==> config.mk <==
export PLATFORM = ihp-sg13g2
export DESIGN_NAME = ads7883_emu
export DESIGN_NICKNAME = d
export VERILOG_FILES = /design/src/rtl/ads7883_emu.sv
export SDC_FILE = /design/constraint.sdc
export NUM_CORES = 1
export LEC_CHECK = 0
export BUFFER_PORTS_ARGS = -buffer_cell sg13g2_buf_2
export CAP_MARGIN = 20
export CORE_MARGIN = 22
export CORE_UTILIZATION = 25
export CTS_CLUSTER_DIAMETER = 80
export DETAILED_ROUTE_END_ITERATION = 10
export PLACE_DENSITY_LB_ADDON = 0.2
export SKIP_CTS_REPAIR_TIMING = 1
export SLEW_MARGIN = 0
export SYNTH_ARGS = -nofsm -noshare
export SYNTH_HDL_FRONTEND = slang
export SYNTH_SLANG_ARGS = --single-unit
export TNS_END_PERCENT = 10
==> constraint.sdc <==
create_clock -name clk -period 1.4 [get_ports clk]
set_input_delay 0.07 -clock clk [delete_from_list [all_inputs] [get_ports clk]]
set_output_delay 0.07 -clock clk [all_outputs]
set_load 0.01 [all_outputs]
==> src/rtl/ads7883_emu.sv <==
// ADS7883 12-bit ADC emulator: SPI responder fed from a 2-entry sample buffer.
// Pin inputs are asynchronous and synchronised; all logic runs on clk.
module ads7883_emu #(
  parameter int          SYNC_STAGES = 2,
  parameter int          LEAD_ZEROS  = 2,
  parameter int          FRAME_BITS  = 16,
  parameter logic [11:0] IDLE_VALUE  = 12'h000
) (
  input  logic        clk,
  input  logic        rst,
  input  logic [11:0] s_data,
  input  logic        s_valid,
  output logic        s_ready,
  input  logic        ads7883_sclk,
  input  logic        ads7883_ncs,
  output logic        ads7883_sdo,
  output logic        ads7883_sdo_oe,
  output logic        frame_done,
  output logic        frame_abort,
  output logic        underrun,
  output logic [15:0] frame_cnt
);

  localparam int DATA_W = 12;
  localparam int IDX_W  = $clog2(FRAME_BITS);
  localparam logic [IDX_W-1:0] LAST_IDX = IDX_W'(FRAME_BITS - 1);

  typedef enum logic [1:0] {IDLE, SHIFT, HOLD} state_t;

  function automatic logic [FRAME_BITS-1:0] frame_word(input logic [DATA_W-1:0] sample);
    logic [FRAME_BITS-1:0] w;
    w = '0;
    w[FRAME_BITS-1-LEAD_ZEROS -: DATA_W] = sample;
    return w;
  endfunction

  logic [SYNC_STAGES-1:0] sclk_sync, ncs_sync, flush;
  logic                   sclk_d, ncs_d, armed;
  logic                   sclk_s, ncs_s, sclk_fall, ncs_fall, ncs_rise;

  state_t                 state, state_nxt;
  logic [IDX_W-1:0]       bit_idx;
  logic [FRAME_BITS-1:0]  shreg;
  logic [DATA_W-1:0]      last_sample;
  logic [DATA_W-1:0]      buf_q [2];
  logic [1:0]             buf_cnt;
  logic                   buf_empty, buf_full, push, pop, pop_req;
  logic                   load, shift, done_nxt, abort_nxt, under_nxt;

  // Synchroniser and edge detect; presets read as ncs/sclk high
  always_ff @(posedge clk) begin
    if (rst) begin
      sclk_sync <= '1;
      ncs_sync  <= '1;
      flush     <= '0;
      sclk_d    <= 1'b1;
      ncs_d     <= 1'b1;
      armed     <= 1'b0;
    end else begin
      sclk_sync <= {sclk_sync[SYNC_STAGES-2:0], ads7883_sclk};
      ncs_sync  <= {ncs_sync[SYNC_STAGES-2:0], ads7883_ncs};
      flush     <= {flush[SYNC_STAGES-2:0], 1'b1};
      sclk_d    <= sclk_s;
      ncs_d     <= ncs_s;
      // A frame may only start once ncs has genuinely been seen high since reset
      armed     <= armed | (flush[SYNC_STAGES-1] & ncs_s);
    end
  end

  assign sclk_s    = sclk_sync[SYNC_STAGES-1];
  assign ncs_s     = ncs_sync[SYNC_STAGES-1];
  assign sclk_fall = sclk_d & ~sclk_s;
  assign ncs_fall  = armed & ncs_d & ~ncs_s;
  assign ncs_rise  = ~ncs_d & ncs_s;

  // Sample buffer
  assign buf_empty = (buf_cnt == 2'd0);
  assign buf_full  = (buf_cnt == 2'd2);
  assign s_ready   = ~buf_full;
  assign push      = s_valid & ~buf_full;
  assign pop       = pop_req & ~buf_empty;

  always_ff @(posedge clk) begin
    if (rst) begin
      buf_cnt <= 2'd0;
    end else if (push && !pop) begin
      buf_cnt <= buf_cnt + 2'd1;
    end else if (pop && !push) begin
      buf_cnt <= buf_cnt - 2'd1;
    end
  end

  always_ff @(posedge clk) begin
    if (pop) begin
      buf_q[0] <= push ? s_data : buf_q[1];
    end else if (push) begin
      buf_q[buf_cnt[0]] <= s_data;
    end
  end

  // Frame FSM
  always_comb begin
    state_nxt      = state;
    pop_req        = 1'b0;
    load           = 1'b0;
    shift          = 1'b0;
    done_nxt       = 1'b0;
    abort_nxt      = 1'b0;
    under_nxt      = 1'b0;
    ads7883_sdo    = 1'b1;
    ads7883_sdo_oe = 1'b0;
    case (state)
      IDLE: begin
        if (ncs_fall) begin
          pop_req   = 1'b1;
          load      = 1'b1;
          under_nxt = buf_empty;
          state_nxt = SHIFT;
        end
      end
      SHIFT: begin
        ads7883_sdo    = shreg[FRAME_BITS-1];
        ads7883_sdo_oe = 1'b1;
        if (ncs_rise) begin
          abort_nxt = 1'b1;
          state_nxt = IDLE;
        end else if (sclk_fall) begin
          if (bit_idx == LAST_IDX) begin
            done_nxt  = 1'b1;
            state_nxt = HOLD;
          end else begin
            shift = 1'b1;
          end
        end
      end
      HOLD: begin
        ads7883_sdo    = 1'b0;
        ads7883_sdo_oe = 1'b1;
        if (ncs_rise) state_nxt = IDLE;
      end
      default: state_nxt = IDLE;
    endcase
  end

  always_ff @(posedge clk) begin
    if (load) begin
      shreg <= frame_word(buf_empty ? last_sample : buf_q[0]);
    end else if (shift) begin
      shreg <= {shreg[FRAME_BITS-2:0], 1'b0};
    end
  end

  always_ff @(posedge clk) begin
    if (rst) begin
      state       <= IDLE;
      bit_idx     <= '0;
      last_sample <= IDLE_VALUE;
      frame_cnt   <= 16'd0;
      frame_done  <= 1'b0;
      frame_abort <= 1'b0;
      underrun    <= 1'b0;
    end else begin
      state <= state_nxt;
      if (load) begin
        bit_idx <= '0;
      end else if (shift) begin
        bit_idx <= bit_idx + IDX_W'(1);
      end
      if (pop) last_sample <= buf_q[0];
      if (done_nxt) frame_cnt <= frame_cnt + 16'd1;
      frame_done  <= done_nxt;
      frame_abort <= abort_nxt;
      underrun    <= under_nxt;
    end
  end

endmodule

==> out/results.ini, run 1 <==
[placement]
dp_hpwl_um = 8900
dp_cells = 499
dpl_cell_area_mm2 = 0.00853
place.port_buffers = 38
gp_congestion = 0.503

[cells_and_area]
final_cell_mix = 86 x dfrbpq_1, 86 x tiehi, 71 x mux2_1
stdcell_area_mm2 = 0.00958
n_antenna_cell = 0
layout-drive-gt1-share = 0.144
finalNonFillerCells = 541
fin_nets = 550
post-route-util = 0.324
nFillCells = 1933
syn2layout_area_growth_pct = 26.5

[critical_path]
worstSetupPathType = reg -> reg
cp_data_arrival_time_ns = 1.43
path_common_cell = buf_1
startpoint_type = register
critPathMaxStageDelay_ns = 0.21
critPathBufInv = 3
cp_cell_sequence = and4_1 > nand4_1 > buf_1 > buf_1 > buf_1 > o21ai_1 > a21oi_1
path_delay_family = buffers and inverters
crit_required_ns = 1.57
r2r_setup_slack_ns = 0.14
critPathSlowestCell = dfrbpq_1
cp_max_fo = 8
endpoint_kind = register

[grt]
grt_max_degree = 17
antenna_found_initial = 0
grt_pass1_wl_um = 19100
overflow = 0
grt_use_total = 0.0354
grt_pass1_vias = 3126

[clocking]
numCtsBuffers = 17
cts_root_buf = buf_8
clk_path_buf_depth = 2
htreeDepth = 4
path_clk_slew_ns = 0.03
cts_sinks = 86
cts_tree = built
clk_latency_ns = 0.30

[yosys]
netlist_area_mm2 = 0.00757
synth_seq_cells = 86
synth_flop_cell = dfrbpq_1
ys_types = 35
yosys_warnings = 1
netlist_instances = 366
ys_seq_area_frac = 0.556
syn_area_per_cell_um2 = 20.7

[flow_run]
max-cap-violations = 0

[min_path]
hp-class = in -> reg

[drt]
vias = 2874
postRouteAntennaNets = 0
wl_per_cell_um = 21.5
finalWirelength_um = 11700
dr.pass1.iters = 4
first_iter_violations = 105
drc = 0
vias_per_cell = 5.31

[timing]
report.final.slew_viol_count = 0
tightest_slew_ns = 0.284
clock_skew_ns = 0.00360
tns_ns = 0
rsz0062_at_grt = no
fin_crit_ns = 1.26
hold_viol = 0
slew_headroom = 0.887
setup-violations-final = 0
drv_fanout = 1
worst_hold_slack_ns = 0.0694
fin_crit_sh = 0.901
fmax_mhz = 793

[outcome]
status = finished with violations
violations = max-fanout violations

[floorplan]
die_area_mm2 = 0.0475
fp.coreArea_mm2 = 0.0296
die_w_um = 218
ioPinCount = 39
die_h_um = 218
taps = 0
start_util = 0.256
rows = 45

[power]
vdd_drop_max_mv = 7.65
powerDensity_mw_per_mm2 = 695
power_leakage_nw = 1300

-- registers in the layout, summed over array words and instances (netlist names), 2 cells and up --
| signal | count |
|---|---|
| flush | 2 |
| buf_cnt | 2 |
| frame_cnt | 16 |
| state | 2 |
| shreg | 14 |
| last_sample | 12 |
| buf_q | 24 |
| sclk_sync | 2 |
| ncs_sync | 2 |
| bit_idx | 4 |
-- report_power, final --
part / total, W / switching [W] / internal (W)
clock: 0.00252 / 0.000793 / 0.00173
combinational: 0.000416 / 0.000149 / 0.000267
sequential: 0.00372 / 0.0000969 / 0.00362
-- metal layers --
layer | vias to the layer above | track usage | wire length (um)
Metal5 | - | 0 | 0
Metal4 | 0 | 0 | 90
Metal3 | 26 | 0.0635 | 5630
Metal2 | 1238 | 0.0796 | 5930
Metal1 | 1610 | - | -
-- logic make-up (layout without fill, tap and decap cells) --
group | Yosys count | in the layout | synth area share
xor+xnor | 2 | 2 | 0.00383
buf+inv | 27 | 117 | 0.0367
other cells | 1 | 86 | 0.000958
flops | 86 | 86 | 0.556
simple gates | 127 | 127 | 0.160
compound gates | 46 | 46 | 0.0563
mux | 77 | 77 | 0.186
-- synthesized netlist by cell type (3+ instances only) --
cell type | instances | area, um2
a21oi_1 | 29 | 263
nand3_1 | 8 | 72.6
buf_4 | 3 | 43.5
nor3_1 | 7 | 63.5
and4_1 | 4 | 58.1
nand2b_1 | 7 | 63.5
inv_1 | 7 | 38.1
and2_1 | 5 | 45.4
o21ai_1 | 14 | 127
or2_1 | 6 | 54.4
mux2_1 | 71 | 1290
buf_8 | 4 | 94.3
and3_1 | 3 | 38.1
or4_1 | 4 | 58.1
nor2b_1 | 10 | 90.7
mux2_2 | 6 | 120
nor2_1 | 10 | 72.6
nand4_1 | 6 | 65.3
or3_1 | 8 | 102
dfrbpq_1 | 86 | 4210
buf_1 | 9 | 65.3
nand2_1 | 38 | 276
buf_2 | 4 | 36.3
-- worst paths after layout --
kind                               endpoint  cells past startpoint                     from
hold / removal      buf_cnt[0]$_SDFFE_PP0P_                      3                  s_valid
setup / recovery  frame_cnt[2]$_SDFFE_PP0P_                      7  bit_idx[3]$_SDFFE_PP0P_
setup reg to reg  frame_cnt[2]$_SDFFE_PP0P_                      7  bit_idx[3]$_SDFFE_PP0P_
hold reg to reg         flush[1]$_SDFF_PP0_                      1         flush[0]$_DFF_P_
-- layout make-up --
cell class	instances	area, um2	share of cell area
clock buffers	17	749	0.0782
clock inverters	10	54.4	0.00568
inverters	7	38.1	0.00398
multi-input cells	252	3080	0.321
flip-flops and latches	86	4210	0.440
tie cells	86	624	0.0651
repair buffers	83	827	0.0863
-- per-stage QoR --
| stage | power (W) | worst slack, ns |
|---|---|---|
| 2_1_floorplan | 0.00405 | 0.318 |
| 3_3_place_gp | 0.00414 | 0.170 |
| 3_5_place_dp | 0.00415 | 0.141 |
| 4_1_cts | 0.00671 | 0.124 |
| 5_1_grt | 0.00690 | 0.0380 |
| 6_report | 0.00666 | 0.139 |
-- tightest hold or removal path: stages --
cell,delay [ns]
buf_2,0.09
a22oi_1,0.09
a21oi_1,0.07
(Power assumes the default switching activity.)
==> run 2: changes to the inputs <==
--- a/config.mk
+++ b/config.mk
@@ -12,6 +12,7 @@
 export CTS_CLUSTER_DIAMETER = 80
 export DETAILED_ROUTE_END_ITERATION = 10
 export PLACE_DENSITY_LB_ADDON = 0.2
+export REMOVE_ABC_BUFFERS = 1
 export SKIP_CTS_REPAIR_TIMING = 1
 export SLEW_MARGIN = 0
 export SYNTH_ARGS = -nofsm -noshare
==> run 2 against run 1 <==
Against the previous run: the flow still finishes with violations (max-fanout violations); die area unchanged; utilization about the same; critical path type unchanged; clock-buffer cell count stayed put; worst setup slack improved by 0.020 ns; critical endpoint is now frame_cnt[1]$_SDFFE_PP0P_; highest routed layer unchanged.
==> out/results.ini, run 2 (synthesis gave the netlist of run 1 again) <==
[power]
vdd_drop_max_mv = 5.28  ; -31%
power_leakage_nw = 1300  ; about the same
finalPower_w = 0.00667  ; +0.23%
powerDensity_mw_per_mm2 = 697  ; +0.37%

[grt]
metal2_usage = 0.0876  ; +0.00798
overflow = 0  ; unchanged
antenna_found_initial = 0  ; unchanged
grt_use_total = 0.0362  ; +0.000773
busiest_layer = Metal2
grt_max_degree = 17  ; unchanged
metal4_usage = 0  ; unchanged
grt_pass1_wl_um = 19400  ; +1.8%
metal3_usage = 0.0601  ; -0.00345
grt_pass1_vias = 3107  ; -0.61%

[placement]
place.port_buffers = 38  ; unchanged
dp_slack_ns = 0.0774  ; -0.0633 ns
dpl_cell_area_mm2 = 0.00852  ; -0.17%
dp_hpwl_um = 9420  ; +5.7%
gp_congestion = 0.476  ; -5.3%

[cells_and_area]
top_register = buf_q
final_cell_mix = 86 x dfrbpq_1, 86 x tiehi, 71 x mux2_1
nFillCells = 1941  ; +0.41%
fin_nets = 548  ; -0.36%
reg_top3 = buf_q (24), frame_cnt (16), shreg (14)
largest_register_ffs = 24  ; unchanged
n_antenna_cell = 0  ; unchanged
multiInputGateArea_mm2 = 0.00308  ; unchanged
syn2layout_area_growth_pct = 26.4
register_area_mm2 = 0.00421  ; unchanged
layout-drive-gt1-share = 0.147  ; +0.00239
post-route-util = 0.324  ; -0.000430
stdcell_area_mm2 = 0.00957  ; -0.13%

[floorplan]
start_util = 0.256  ; unchanged
taps = 0  ; unchanged
ioPinCount = 39  ; unchanged
die_w_um = 218  ; unchanged
fp.coreArea_mm2 = 0.0296  ; unchanged
die_area_mm2 = 0.0475  ; unchanged
die_h_um = 218  ; unchanged
rows = 45  ; unchanged

[critical_path]
cp_cell_sequence = and4_1 > nand4_1 > buf_4 > buf_2 > buf_1 > or3_1 > a21oi_1
endpoint_kind = register
worstSetupPathType = reg -> reg
startpoint_type = register
critPathSlowestCell = dfrbpq_1
path_delay_family = simple AND/OR/NAND/NOR gates
cp_max_fo = 8  ; unchanged
crit_required_ns = 1.57  ; about the same
critPathMaxStageDelay_ns = 0.22  ; about the same
cp_data_arrival_time_ns = 1.41  ; -0.02 ns
critPathBufInv = 3  ; unchanged

[flow_run]
max-cap-violations = 0  ; unchanged

[timing]
fmax_mhz = 806  ; +1.6%
drv_fanout = 1  ; unchanged
clock_skew_ns = 0.00352  ; -0.0000793 ns
tightest_slew_ns = 0.298  ; +0.0134 ns
report.final.slew_viol_count = 0  ; unchanged
fin_crit_ns = 1.24  ; -0.0201 ns
tns_ns = 0  ; unchanged
finalWorstSetupSlack_ns = 0.159  ; +0.0201 ns
setup-violations-final = 0  ; unchanged
rsz0062_at_grt = no
fin_crit_sh = 0.887  ; -0.0143
hold_viol = 0  ; unchanged
slew_headroom = 0.881  ; -0.00533

[clocking]
cts_root_buf = buf_8
path_clk_slew_ns = 0.03  ; about the same
numCtsBuffers = 17  ; unchanged
cts_sinks = 86  ; unchanged
cts_tree = built
clk_latency_ns = 0.30  ; about the same
htreeDepth = 4  ; unchanged
clk_path_buf_depth = 2  ; unchanged

[drt]
dr.pass1.iters = 4  ; unchanged
postRouteAntennaNets = 0  ; unchanged
wl_metal3_um = 5520  ; -2.0%
wl_per_cell_um = 22.8  ; +5.7%
drc = 0  ; unchanged
metal4_length_um = 102  ; +13%
vias = 2852  ; -0.77%
finalWirelength_um = 12300  ; +5.3%
vias_per_cell = 5.29  ; -0.40%
metal2Wirelength_um = 6660  ; +12%
first_iter_violations = 59  ; -44%

[outcome]
status = finished with violations
violations = max-fanout violations

[min_path]
hp-class = in -> reg

## run 2: cell types whose count changed in the layout (fill, tap and decap cells not counted), sizes merged
cell / change
buf: -2
## run 2: path summary, 6_finish.rpt
path                           startpoint                   endpoint  slack (ns)  cells after the start
setup / recovery  bit_idx[1]$_SDFFE_PP0P_  frame_cnt[1]$_SDFFE_PP0P_        0.16                      7
hold / removal                    s_valid    buf_cnt[0]$_SDFFE_PP0P_        0.06                      3
setup reg to reg  bit_idx[1]$_SDFFE_PP0P_  frame_cnt[1]$_SDFFE_PP0P_        0.16                      7
hold reg to reg          flush[0]$_DFF_P_        flush[1]$_SDFF_PP0_        0.26                      1
## run 2: routing by layer
layer,vias to the layer above,part of all wire
Metal5,-,0
Metal4,0,0.0083
Metal3,13,0.45
Metal2,1236,0.54
Metal1,1603,-
## run 2: layout make-up
cell class	instances	area share
Clock inverter	10	0.00569
Tie cell	86	0.0652
Timing Repair Buffer	81	0.0851
Inverter	7	0.00398
Multi-Input combinational cell	252	0.321
Sequential cell	86	0.440
Clock buffer	17	0.0783
## run 2: through the flow
stage	std cells	hold WS, ns
after floorplan	431	0.123
after global placement	497	0.237
after detailed placement	497	0.234
after CTS	524	-0.0832
after global routing	539	0.0552
final	539	0.0582
## run 2: where the power goes
group,internal [W],switching (W)
clock,0.00173,0.000795
combinational,0.000266,0.000156
sequential,0.00362,0.000105
## run 2: worst reg2reg max path, stage delays in order, from the launching register on
cell,delay [ns]
dfrbpq_1,0.22
and4_1,0.21
nand4_1,0.12
buf_4,0.13
buf_2,0.12
buf_1,0.11
or3_1,0.13
a21oi_1,0.07
